--- src/rtl/fir_pkg.sv ---
// Shared defaults, FSM encoding and saturation helper for the time-multiplexed FIR.
package fir_pkg;

    localparam int N_DEF  = 8;
    localparam int DW_DEF = 8;
    localparam int CW_DEF = 8;
    localparam int OW_DEF = 16;

    typedef enum logic [1:0] {
        IDLE,
        MAC,
        OUT
    } state_t;

    // Reset contents of the coefficient bank for the 8-tap build.
    function automatic int coef_default(input int i);
        case (i)
            0, 7:    return 2;
            1, 6:    return 5;
            2, 5:    return 12;
            3, 4:    return 22;
            default: return 0;
        endcase
    endfunction

    // Returns {above_max, below_min} of v against a signed ow-bit range.
    function automatic logic [1:0] sat_dir(input logic signed [63:0] v, input int ow);
        logic signed [63:0] mx;
        logic signed [63:0] mn;
        mx = (64'sd1 <<< (ow - 1)) - 64'sd1;
        mn = -mx - 64'sd1;
        return {v > mx, v < mn};
    endfunction

endpackage

--- src/rtl/fir_mac_unit.sv ---
// Shared multiply-accumulate: one full-precision product per enabled cycle.
module fir_mac_unit
    import fir_pkg::*;
#(
    parameter int DW = DW_DEF,
    parameter int CW = CW_DEF,
    parameter int AW = DW + CW + 3
) (
    input  logic                 clk,
    input  logic                 rst,
    input  logic signed [DW-1:0] sample,
    input  logic signed [CW-1:0] coefficient,
    input  logic                 clear,
    input  logic                 enable,
    output logic signed [AW-1:0] acc
);

    logic signed [DW+CW-1:0] prod;
    logic signed [AW-1:0]    prod_ext;

    assign prod     = (DW+CW)'(sample) * (DW+CW)'(coefficient);
    assign prod_ext = {{(AW-DW-CW){prod[DW+CW-1]}}, prod};

    always_ff @(posedge clk or posedge rst) begin
        if (rst)         acc <= '0;
        else if (clear)  acc <= '0;
        else if (enable) acc <= acc + prod_ext;
    end

endmodule

--- src/rtl/fir_mac_sequencer.sv ---
// FIR sequencer: history/coef regfiles and FSM stepping one shared MAC through N taps.
module fir_mac_sequencer
    import fir_pkg::*;
#(
    parameter int N  = N_DEF,
    parameter int DW = DW_DEF,
    parameter int CW = CW_DEF,
    parameter int OW = OW_DEF
) (
    input  logic                   clk,
    input  logic                   rst,
    input  logic                   in_valid,
    output logic                   in_ready,
    input  logic signed [DW-1:0]   in_data,
    output logic                   out_valid,
    input  logic                   out_ready,
    output logic signed [OW-1:0]   out_data,
    input  logic                   coef_we,
    input  logic [$clog2(N)-1:0]   coef_addr,
    input  logic signed [CW-1:0]   coef_data,
    output logic                   busy
);

    localparam int PW = $clog2(N);
    localparam int AW = DW + CW + PW;

    state_t               state, state_nx;
    logic [PW-1:0]        wr_ptr, base, k, rd_idx;
    logic signed [DW-1:0] hist [N];
    logic signed [CW-1:0] coef [N];
    logic signed [AW-1:0] acc;
    logic signed [63:0]   acc_ext;
    logic [1:0]           sat;
    logic                 accept;

    assign accept    = (state == IDLE) && in_valid;
    assign in_ready  = (state == IDLE);
    assign out_valid = (state == OUT);
    assign busy      = (state != IDLE);

    always_comb begin
        state_nx = state;
        case (state)
            IDLE:    if (in_valid)                state_nx = MAC;
            MAC:     if (k == PW'(N - 1))         state_nx = OUT;
            OUT:     if (out_ready)               state_nx = IDLE;
            default:                              state_nx = IDLE;
        endcase
    end

    always_ff @(posedge clk or posedge rst) begin
        if (rst) begin
            state  <= IDLE;
            wr_ptr <= '0;
            base   <= '0;
            k      <= '0;
        end else begin
            state <= state_nx;
            if (accept) begin
                wr_ptr <= wr_ptr + 1'b1;   // N is a power of two, so this wraps N-1 -> 0
                base   <= wr_ptr;
                k      <= '0;
            end else if (state == MAC) begin
                k <= k + 1'b1;
            end
        end
    end

    always_ff @(posedge clk or posedge rst) begin
        if (rst) begin
            for (int i = 0; i < N; i++) hist[i] <= '0;
        end else if (accept) begin
            hist[wr_ptr] <= in_data;
        end
    end

    // Writes land only while idle; a write in the accept cycle feeds that sample's pass.
    always_ff @(posedge clk or posedge rst) begin
        if (rst) begin
            for (int i = 0; i < N; i++)
                coef[i] <= (N == 8) ? CW'(coef_default(i)) : '0;
        end else if ((state == IDLE) && coef_we) begin
            coef[coef_addr] <= coef_data;
        end
    end

    assign rd_idx = base - k;

    fir_mac_unit #(
        .DW(DW),
        .CW(CW),
        .AW(AW)
    ) u_mac (
        .clk        (clk),
        .rst        (rst),
        .sample     (hist[rd_idx]),
        .coefficient(coef[k]),
        .clear      (accept),
        .enable     (state == MAC),
        .acc        (acc)
    );

    // acc is frozen outside MAC, so the clamped view is stable for the whole OUT phase.
    assign acc_ext = {{(64-AW){acc[AW-1]}}, acc};
    assign sat     = sat_dir(acc_ext, OW);

    always_comb begin
        out_data = acc[OW-1:0];
        if (sat[1])      out_data = {1'b0, {(OW-1){1'b1}}};
        else if (sat[0]) out_data = {1'b1, {(OW-1){1'b0}}};
    end

endmodule

--- config.mk ---
export PLATFORM = asap7
export DESIGN_NAME = fir_mac_sequencer
export DESIGN_NICKNAME = d
export VERILOG_FILES = /design/src/rtl/fir_pkg.sv /design/src/rtl/fir_mac_unit.sv /design/src/rtl/fir_mac_sequencer.sv
export SDC_FILE = /design/constraint.sdc
export NUM_CORES = 1
export LEC_CHECK = 0
export ABC_CLOCK_PERIOD_IN_PS = 2090
export BUFFER_PORTS_ARGS = -buffer_cell BUFx4_ASAP7_75t_R
export CELL_PAD_IN_SITES_DETAIL_PLACEMENT = 1
export CELL_PAD_IN_SITES_GLOBAL_PLACEMENT = 1
export CORE_UTILIZATION = 40
export CORNER = BC
export CTS_CLUSTER_SIZE = 14
export DETAILED_ROUTE_END_ITERATION = 12
export PLACE_DENSITY_LB_ADDON = 0.1
export SLEW_MARGIN = 30
export SYNTH_ARGS = -nofsm -noshare
export SYNTH_HDL_FRONTEND = slang
export SYNTH_SLANG_ARGS = --single-unit
--- constraint.sdc ---
# times in ps, capacitances in fF
create_clock -name clk -period 2090 [get_ports clk]
set_input_delay 209 -clock clk [delete_from_list [all_inputs] [get_ports clk]]
set_output_delay 209 -clock clk [all_outputs]
set_load 2 [all_outputs]
==> results by group, run 1 <==
Outcome
  • Status: complete, no violations

Synth
  • Fraction of the yosys area taken by sequential cells: about a third
  • Largest cells by area after synthesis: DFFASRHQNx1 35%, NAND2x1 11%, OA21x2 8.5%, FAx1 7.6%, XNOR2x2 5.4%
  • Ys flop type: DFFASRHQNx1
  • Yosys top cell area share: 34.83%
  • Synth async-reset ratio: between 90% and 100%
  • Synthesized area per cell: 0.1351 sq um
  • Syn. warnings: 1
  • Netlist Area Pre-Place: 171.9 sq um
  • Number of synthesized register bits: between 150 and 200
  • Cell with the most instances after synthesis: NAND2x1
  • Synth cell types: 36
  • Post-synthesis cell count: 1273
  • Cell taking the most area after synthesis: DFFASRHQNx1
  • Post-synth top cells: 208 x NAND2x1, 158 x DFFASRHQNx1, 144 x OA21x2

Finish
  • Layout Area Growth over Synthesis: 10.02%
  • Fin cells: about 1.6k
  • Multi-input logic area: 100.7 sq um
  • Storage cell area: around 60 sq um
  • Filler cell count in the final layout: 2676
  • Share of cells above drive strength 1: around a third
  • N_diodes: 0
  • Final net count: approximately 1.5k

Critical path
  • Maximum fanout along the worst path: 28
  • Critical path class: reg -> reg
  • CP max stage delay: roughly 100 ps
  • Crit-path most repeated cell: FAx1
  • Beginning of the critical path: k[1]$_DFFE_PP0P_
  • R2R Setup Slk: approximately 1100 ps
  • Worst Setup End Kind: register
  • Required time of the critical path: roughly 2100 ps
  • Worst reg2reg path startpoint: k[1]$_DFFE_PP0P_
  • CP Launch Type: register
  • R2r worst-path depth: 29
  • R2r endpoint: u_mac.acc[18]$_DFFE_PP0P_
  • Slowest CP cell: DFFASRHQNx1
  • Arrival time at the worst endpoint: 1087 ps

Drt
  • TritonRoute pass-1 iters: 3
  • DR DRC count: 0
  • Drt total wl: 3670 um
  • Final ANT Viol Nets: 0
  • WL per Instance: 2.311 um
  • Via count: between 10k and 15k
  • DR iter-0 viols: between 200 and 250
  • Vias/cell: between 7 and 8

CTS
  • Clk sinks: between 150 and 200
  • Longest Clk Path Bufs: 2
  • CTS buffer count: 17
  • CTS root buffer: BUFx4
  • Post-cts repair resize count: 0
  • Clock Latency Late Sink: ~67 ps
  • Worst-path clk slew: about 15 ps
  • CTS tree: done
  • Post-CTS setup buffer count: 0
  • H-tree levels: 4
  • Hold buffer count at cts: 0

Placement
  • Post-Place Cells: roughly 1.6k
  • Placer congestion estimate: 0.5375
  • Hpwl dp: ~2600 um
  • Number of buffers added on ports: 42

Timing
  • Worst Tran Pin Value: 178.9 ps
  • Clk_skew: between 5 and 6 ps
  • Setup TNS: 0 ps
  • Period minus WS final: 1029 ps
  • FMAX: a little under 1000 MHz
  • Setup violators final: 0
  • Setup repair after global routing missed its margin: no
  • Final Cycle Share: 49.23%
  • Worst rel slew slack: approximately 44%
  • Final hold vios: 0
  • Final Max Tran Viols: 0

Worst hold path
  • Hold path startpoint: u_mac.acc[2]$_DFFE_PP0P_
  • Hold Path Class: reg -> reg
  • Cell depth of the worst hold path: 1
  • Worst hold endpoint: u_mac.acc[2]$_DFFE_PP0P_

Floorplan
  • Die H: roughly 23 um
  • Initial Utilization: about two fifths
  • Die Area: around 520 sq um
  • Core Rows: 76
  • # IOs: between 40 and 50
  • Core footprint: between 400 and 500 sq um
  • Die X: 22.73 um

Global routing
  • Global-route wire length before repair: 5752 um
  • Vias in the first global route: 10.67k
  • Grt total ovfl: 0
  • Total track usage: ~8.9%
  • Pin count of the biggest net entering global routing: 85

Job
  • Max cap viols: 0
-- cell type report --
cell class	count	area share, %
clock inverters	14	1.341
repair buffers	48	2.821
tie cells	158	3.653
clock buffers	18	1.904
well taps	152	2.343
flip-flops and latches	158	31.66
multi-input cells	910	53.26
inverters	130	3.021
-- worst max-delay path: cells and delay by family, from the launching register on --
family,cells,cell delay (ps)
AO/OA/AOI/OAI,8,165
flip-flops,1,99
buffers and inverters,5,185
AND/OR/NAND/NOR,9,237
adder cells (fa/ha/maj),7,310
-- state kept, by name, indices dropped and copies added (netlist names) --
name	count
u_mac.acc	19
wr_ptr	3
k	3
hist	64
state	2
coef	64
base	3
-- placed cells by master, fill, tap and decap left out, types with 8 or more instances in the layout --
cell / count
AND2x2: 75
AND3x1: 36
AO21x1: 35
AO32x1: 9
AOI21x1: 21
BUFx10: 16
BUFx4: 43
DFFASRHQNx1: 158
FAx1: 64
INVx1: 129
MAJx2: 13
NAND2x1: 208
NOR2x1: 36
OA211x2: 60
OA21x2: 144
OAI21x1: 22
OAI22x1: 9
OR2x2: 17
OR3x1: 55
OR4x1: 8
TIEHIx1: 158
XNOR2x2: 58
XOR2x2: 20
-- how the worst max path moves through the flow --
stage / to / cells after the start
5_1_grt: u_mac.acc[18]$_DFFE_PP0P_ / 29
6_report: u_mac.acc[18]$_DFFE_PP0P_ / 29
3_3_place_gp: u_mac.acc[18]$_DFFE_PP0P_ / 28
4_1_cts: u_mac.acc[18]$_DFFE_PP0P_ / 29
3_5_place_dp: u_mac.acc[18]$_DFFE_PP0P_ / 29
2_1_floorplan: u_mac.acc[18]$_DFFE_PP0P_ / 31
-- kinds of logic after synthesis --
group | share of synthesized area [%]
simple gates | 22.97
flops | 34.83
xor+xnor | 7.377
other cells | 0.02544
buf+inv | 6.546
fa+ha+maj | 8.590
compound gates | 19.66
-- metrics by stage --
step                      utilization (%)  hold slack (ps)  worst slack [ps]  cell area [sq um]
after floorplan                         -            41.66              1257              178.8
after global placement              42.94            44.11             932.9              182.2
after detailed placement            42.98            44.52              1072              182.4
after CTS                           44.42            44.81              1067              188.5
after global routing                44.58            45.96              1013              189.2
final                               44.58            45.51              1061              189.2
-- layer usage --
metal / global-route usage (%) / wire [um]
M2: 22.31 / 1633
M3: 17.79 / 1799
M4: 1.681 / 188
M5: 1.784 / 48
M6: 0 / 0
M7: 0 / 0
Power of run 1 is not shown: default switching activity piles up to over one toggle a cycle in this logic, so the estimate is an artifact.
==> run 2, diff against run 1 <==
- ABC_CLOCK_PERIOD_IN_PS: 2090 -> 1070
- clock period: 2090 -> 1070 ps (I/O delays scaled with it)
==> run 2 against run 1 <==
  * Final cell count unchanged
  * Sequential share of layout area is 0.14 points higher
  * Worst setup slack lost 950 ps
  * Worst hold slack about the same
  * Register-to-register slack got worse by 950 ps
==> results by group, run 2 (synthesized netlist as in run 1, its figures left out) <==
Drt
  • Via count: between 10k and 15k
  • WL per Instance: 2.357 um
  • Final ANT Viol Nets: 0
  • Drt total wl: between 3000 and 4000 um
  • TritonRoute pass-1 iters: 4
  • DR DRC count: 0
  • Vias/cell: between 7 and 8
  • DR iter-0 viols: about 220

Timing
  • Clk_skew: 4.517 ps
  • Worst Tran Pin Value: 174.5 ps
  • Period minus WS final: 954.5 ps
  • Worst rel slew slack: between 40% and 50%
  • Setup TNS: 0 ps
  • Final hold vios: 0
  • Fin worst setup slack: around 120 ps
  • Final Cycle Share: ~89%
  • Setup violators final: 0
  • FMAX: 1048 MHz
  • Final Max Tran Viols: 0
  • Setup repair after global routing missed its margin: no

Critical path
  • Crit-path most repeated cell: FAx1
  • R2r worst-path depth: 30
  • Required time of the critical path: around 1100 ps
  • Arrival time at the worst endpoint: 1013 ps
  • Worst Setup End Kind: register
  • Critical path class: reg -> reg
  • Slowest CP cell: FAx1
  • CP Launch Type: register
  • Maximum fanout along the worst path: 28
  • CP max stage delay: 71 ps

Finish
  • Share of cells above drive strength 1: about 33%
  • Most frequent cells in the layout: 208 x NAND2x1, 158 x DFFASRHQNx1, 158 x TIEHIx1
  • Filler cell count in the final layout: approximately 2.7k
  • N_diodes: 0
  • Fin cells: 1588
  • Final net count: ~1.5k
  • Largest registers: coef: 64 flops, hist: 64 flops, u_mac.acc: 19 flops
  • Layout Area Growth over Synthesis: 9.539%
  • Fin area: about 190 sq um
  • Most common cell after layout, fill and taps aside: NAND2x1

Global routing
  • Global-route wire length before repair: slightly below 6000 um
  • Pin count of the biggest net entering global routing: 91
  • Total track usage: 9.139%
  • Grt total ovfl: 0
  • Vias in the first global route: about 11k

Floorplan
  • Core Rows: 76
  • Die H: ~23 um
  • # IOs: 43
  • Die Area: around 520 sq um
  • Core footprint: 424.4 sq um
  • Die X: roughly 23 um
  • Initial Utilization: between 40% and 50%

CTS
  • CTS buffer count: 17
  • Clk sinks: between 150 and 200
  • Post-CTS setup buffer count: 0
  • Hold buffer count at cts: 0
  • Worst-path clk slew: 14 ps
  • Post-cts repair resize count: 0
  • CTS root buffer: BUFx4
  • Longest Clk Path Bufs: 2
  • H-tree levels: 4
  • CTS tree: done
  • Clock Latency Late Sink: about 66 ps

Placement
  • Number of buffers added on ports: 42
  • Placer congestion estimate: around 0.54
  • Post-Place Cells: around 1.6k
  • Hpwl dp: 2692 um
  • Area after DPL: approximately 180 sq um
  • Post-Place Worst Slack: ~120 ps

Job
  • Max cap viols: 0

Worst hold path
  • Hold Path Class: reg -> reg
  • Cell depth of the worst hold path: 1

Outcome
  • Status: complete, no violations
[run 2: changes by cell type in the layout (fill, tap and decap cells not counted)]
cell / previous run / this run
INVx3: 1 / 4
CKINVDCx6p67: 3 / 0
INVx4: 5 / 3
INVx5: 4 / 3
CKINVDCx5p33: 2 / 1
BUFx2: 0 / 1
BUFx8: 0 / 3
[run 2: final timing paths]
check                                    startpoint                   endpoint  slack (ps)
min in group asynchronous                       rst       coef[56]$_DFFE_PP0P_          61
hold reg to reg            u_mac.acc[2]$_DFFE_PP0P_   u_mac.acc[2]$_DFFE_PP0P_          46
setup reg to reg                   k[1]$_DFFE_PP0P_  u_mac.acc[18]$_DFFE_PP0P_         116
hold / removal             u_mac.acc[2]$_DFFE_PP0P_   u_mac.acc[2]$_DFFE_PP0P_          46
setup / recovery                   k[1]$_DFFE_PP0P_  u_mac.acc[18]$_DFFE_PP0P_         116
max in group asynchronous                       rst   u_mac.acc[0]$_DFFE_PP0P_         935
[run 2: per-stage QoR]
| step | util (%) | hold slack (ps) |
|---|---|---|
| floorplan | - | 41.66 |
| global route | 44.38 | 46.93 |
| CTS | 44.23 | 45.56 |
| global placement | 42.98 | 44.52 |
| finish | 44.38 | 45.54 |
| detailed placement | 42.98 | 44.02 |
[run 2: final cells by class]
| cell class | count | area, sq um | area share, % |
|---|---|---|---|
| clock inverter | 10 | 1.108 | 0.5883 |
| inverter | 130 | 5.715 | 3.035 |
| clock buffer | 22 | 4.199 | 2.229 |
| multi-input combinational | 910 | 100.7 | 53.49 |
| sequential | 158 | 59.89 | 31.80 |
| timing repair buffer | 48 | 5.336 | 2.833 |
| tap | 152 | 4.432 | 2.353 |
| tie | 158 | 6.911 | 3.669 |
[run 2: routing by layer]
layer	routed length, um	global-route usage, %	vias up
M6	0	0	0
M5	48	1.769	0
M7	0	0	-
M2	1650	23.04	6821
M3	1840	18.18	363
M4	203	1.757	38
M1	-	-	4178
[run 2: worst max-delay path: cells and delay by family, from the launching register on]
kind / cells / cell delay (ps)
fa+ha+maj: 7 / 291
simple gates: 9 / 236
buf+inv: 6 / 197
compound gates: 8 / 165
flops: 1 / 39
Power of run 2 is left out for the same reason.
==> run 3, diff against run 2 <==
- CORE_ASPECT_RATIO: default -> 1.5
- SLEW_MARGIN: 30 -> default
==> run 3 against run 2 <==
  * Sequential share of layout area shrank 0.38 points
  * Maximum frequency grew 1.7%
  * Via count is 0.16% lower
  * Final area grew 1.2%
  * Wire length increased by 4.9%
  * Utilization up 0.54 points
  * Non-clock buffer count shrank 1
  * Highest routed layer unchanged
  * Largest cell class unchanged
  * Flip-flop and latch count unchanged
  * Register-to-register slack improved by 16 ps
  * Die area is 0.34% higher
  * Clock skew is 3.0 ps higher
==> results by group, run 3 (synthesized netlist as in run 1, its figures left out) <==
Drt
  • DR DRC count: 0
  • DR iter-0 viols: 193
  • M4 WL: about 140 um
  • TritonRoute pass-1 iters: 4
  • Drt total wl: approximately 3900 um
  • Via count: about 11k
  • M3 wire length: roughly 2300 um
  • WL per Instance: approximately 2.4 um
  • Final ANT Viol Nets: 0
  • Wl on M2: 1448 um
  • Vias/cell: 7.022
  • Max Used Layer: M5

CTS
  • Longest Clk Path Bufs: 2
  • Clock Latency Late Sink: approximately 63 ps
  • CTS root buffer: BUFx8
  • Clk sinks: ~160
  • Post-CTS setup buffer count: 0
  • Hold buffer count at cts: 0
  • CTS tree: done
  • Worst-path clk slew: 10 ps
  • Post-cts repair resize count: 0
  • H-tree levels: 4
  • CTS buffer count: 17

Timing
  • Final Cycle Share: 87.69%
  • Worst rel slew slack: 12.97%
  • Setup repair after global routing missed its margin: no
  • Setup violators final: 0
  • Clk_skew: between 7 and 8 ps
  • Worst Tran Pin Value: around 280 ps
  • Final Max Tran Viols: 0
  • Period minus WS final: between 900 and 1000 ps
  • Final hold vios: 0
  • Setup TNS: 0 ps
  • FMAX: approximately 1100 MHz

Finish
  • Storage cell area: approximately 60 sq um
  • Share of cells above drive strength 1: 33.10%
  • Filler cell count in the final layout: ~2.7k
  • Layout Area Growth over Synthesis: 10.87%
  • N_diodes: 0
  • Multi-input logic area: 100.7 sq um
  • Most common cell after layout, fill and taps aside: NAND2x1
  • Final net count: approximately 1.5k
  • Most frequent cells in the layout: 208 x NAND2x1, 158 x DFFASRHQNx1, 158 x TIEHIx1
  • Largest registers: coef: 64 flops, hist: 64 flops, u_mac.acc: 19 flops

Critical path
  • CP Launch Type: register
  • Worst reg2reg path startpoint: k[0]$_DFFE_PP0P_
  • Maximum fanout along the worst path: between 50 and 60
  • Crit-path most repeated cell: FAx1
  • Critical path class: reg -> reg
  • R2r worst-path depth: 28
  • R2R Setup Slk: ~130 ps
  • Slowest CP cell: XOR2x2
  • R2r endpoint: u_mac.acc[18]$_DFFE_PP0P_
  • Worst Setup End Kind: register
  • CP max stage delay: about 86 ps
  • Required time of the critical path: about 1100 ps
  • Arrival time at the worst endpoint: roughly 990 ps

Floorplan
  • Core footprint: between 400 and 500 sq um
  • Die H: roughly 27 um
  • Initial Utilization: between 40 and 50%
  • Die X: 18.93 um
  • # IOs: 43
  • Core Rows: 93
  • Die Area: 518.5 sq um

Outcome
  • Status: complete, no violations

Global routing
  • Grt total ovfl: 0
  • Pin count of the biggest net entering global routing: 90
  • Total track usage: 9.420%
  • Global-route wire length before repair: ~6200 um
  • Vias in the first global route: about 11k

Worst hold path
  • Worst hold endpoint: u_mac.acc[2]$_DFFE_PP0P_
  • Hold path startpoint: u_mac.acc[2]$_DFFE_PP0P_
  • Hold Path Class: reg -> reg
  • Cell depth of the worst hold path: 1

Placement
  • Placer congestion estimate: 0.5614
  • Hpwl dp: between 2000 and 3000 um
  • Number of buffers added on ports: 42

Job
  • Max cap viols: 0
==> run 3: changes by cell type in the layout (fill, tap and decap cells not counted) <==
cell | before | now
CKINVDCx6p67 | 0 | 1
BUFx4 | 43 | 42
BUFx2 | 1 | 2
BUFx3 | 3 | 4
BUFx10 | 16 | 0
INVx5 | 3 | 4
BUFx12 | 1 | 0
BUFx16f | 2 | 16
INVx3 | 4 | 2
BUFx8 | 3 | 4
CKINVDCx5p33 | 1 | 0
INVx4 | 3 | 4
==> run 3: final cells by class <==
type	count	area share, %
Multi-Input combinational cell	910	52.85
Inverter	130	2.998
Timing Repair Buffer	47	2.509
Clock inverter	10	0.6195
Tie cell	158	3.625
Sequential cell	158	31.42
Clock buffer	22	3.136
Tap cell	186	2.845
==> run 3: worst max-delay path: cells and delay by family (launching register included) <==
kind	cells	cell delay (ps)
AOI/OAI and AO/OA	8	166
DFF	1	43
adders and majority gates	6	248
and+or+nand+nor	10	261
buffers and inverters	3	85
xor gates and xnor gates	1	86
==> run 3: through the flow <==
step                      utilization [%]  std cells  instance area [sq um]  hold WS [ps]  setup slack, ps
after floorplan                         -       1430                  178.8         41.66            237.1
after global placement              43.23       1589                  183.5         43.46            169.7
after detailed placement            43.23       1589                  183.5         43.74            155.4
after CTS                           44.92       1621                  190.6         43.98            146.6
after global routing                44.92       1621                  190.6         44.85            105.4
final                               44.92       1621                  190.6         44.42            131.7
==> run 3: layer usage <==
layer | vias up | track usage, %
M1 | 4174 | -
M2 | 6858 | 19.51
M3 | 300 | 22.41
M4 | 50 | 1.402
M5 | 0 | 1.810
M6 | 0 | 0
M7 | - | 0
==> run 3: how the worst max path moves through the flow <==
| stage | from | endpoint | slack, ps | cells past startpoint |
|---|---|---|---|---|
| global placement | k[0]$_DFFE_PP0P_ | u_mac.acc[18]$_DFFE_PP0P_ | 170 | 28 |
| CTS | k[0]$_DFFE_PP0P_ | u_mac.acc[18]$_DFFE_PP0P_ | 147 | 28 |
| detailed placement | k[0]$_DFFE_PP0P_ | u_mac.acc[18]$_DFFE_PP0P_ | 155 | 28 |
| floorplan | k[1]$_DFFE_PP0P_ | u_mac.acc[18]$_DFFE_PP0P_ | 237 | 31 |
| finish | k[0]$_DFFE_PP0P_ | u_mac.acc[18]$_DFFE_PP0P_ | 132 | 28 |
| global route | k[0]$_DFFE_PP0P_ | u_mac.acc[18]$_DFFE_PP0P_ | 105 | 28 |
Power of run 3 is left out for the same reason.
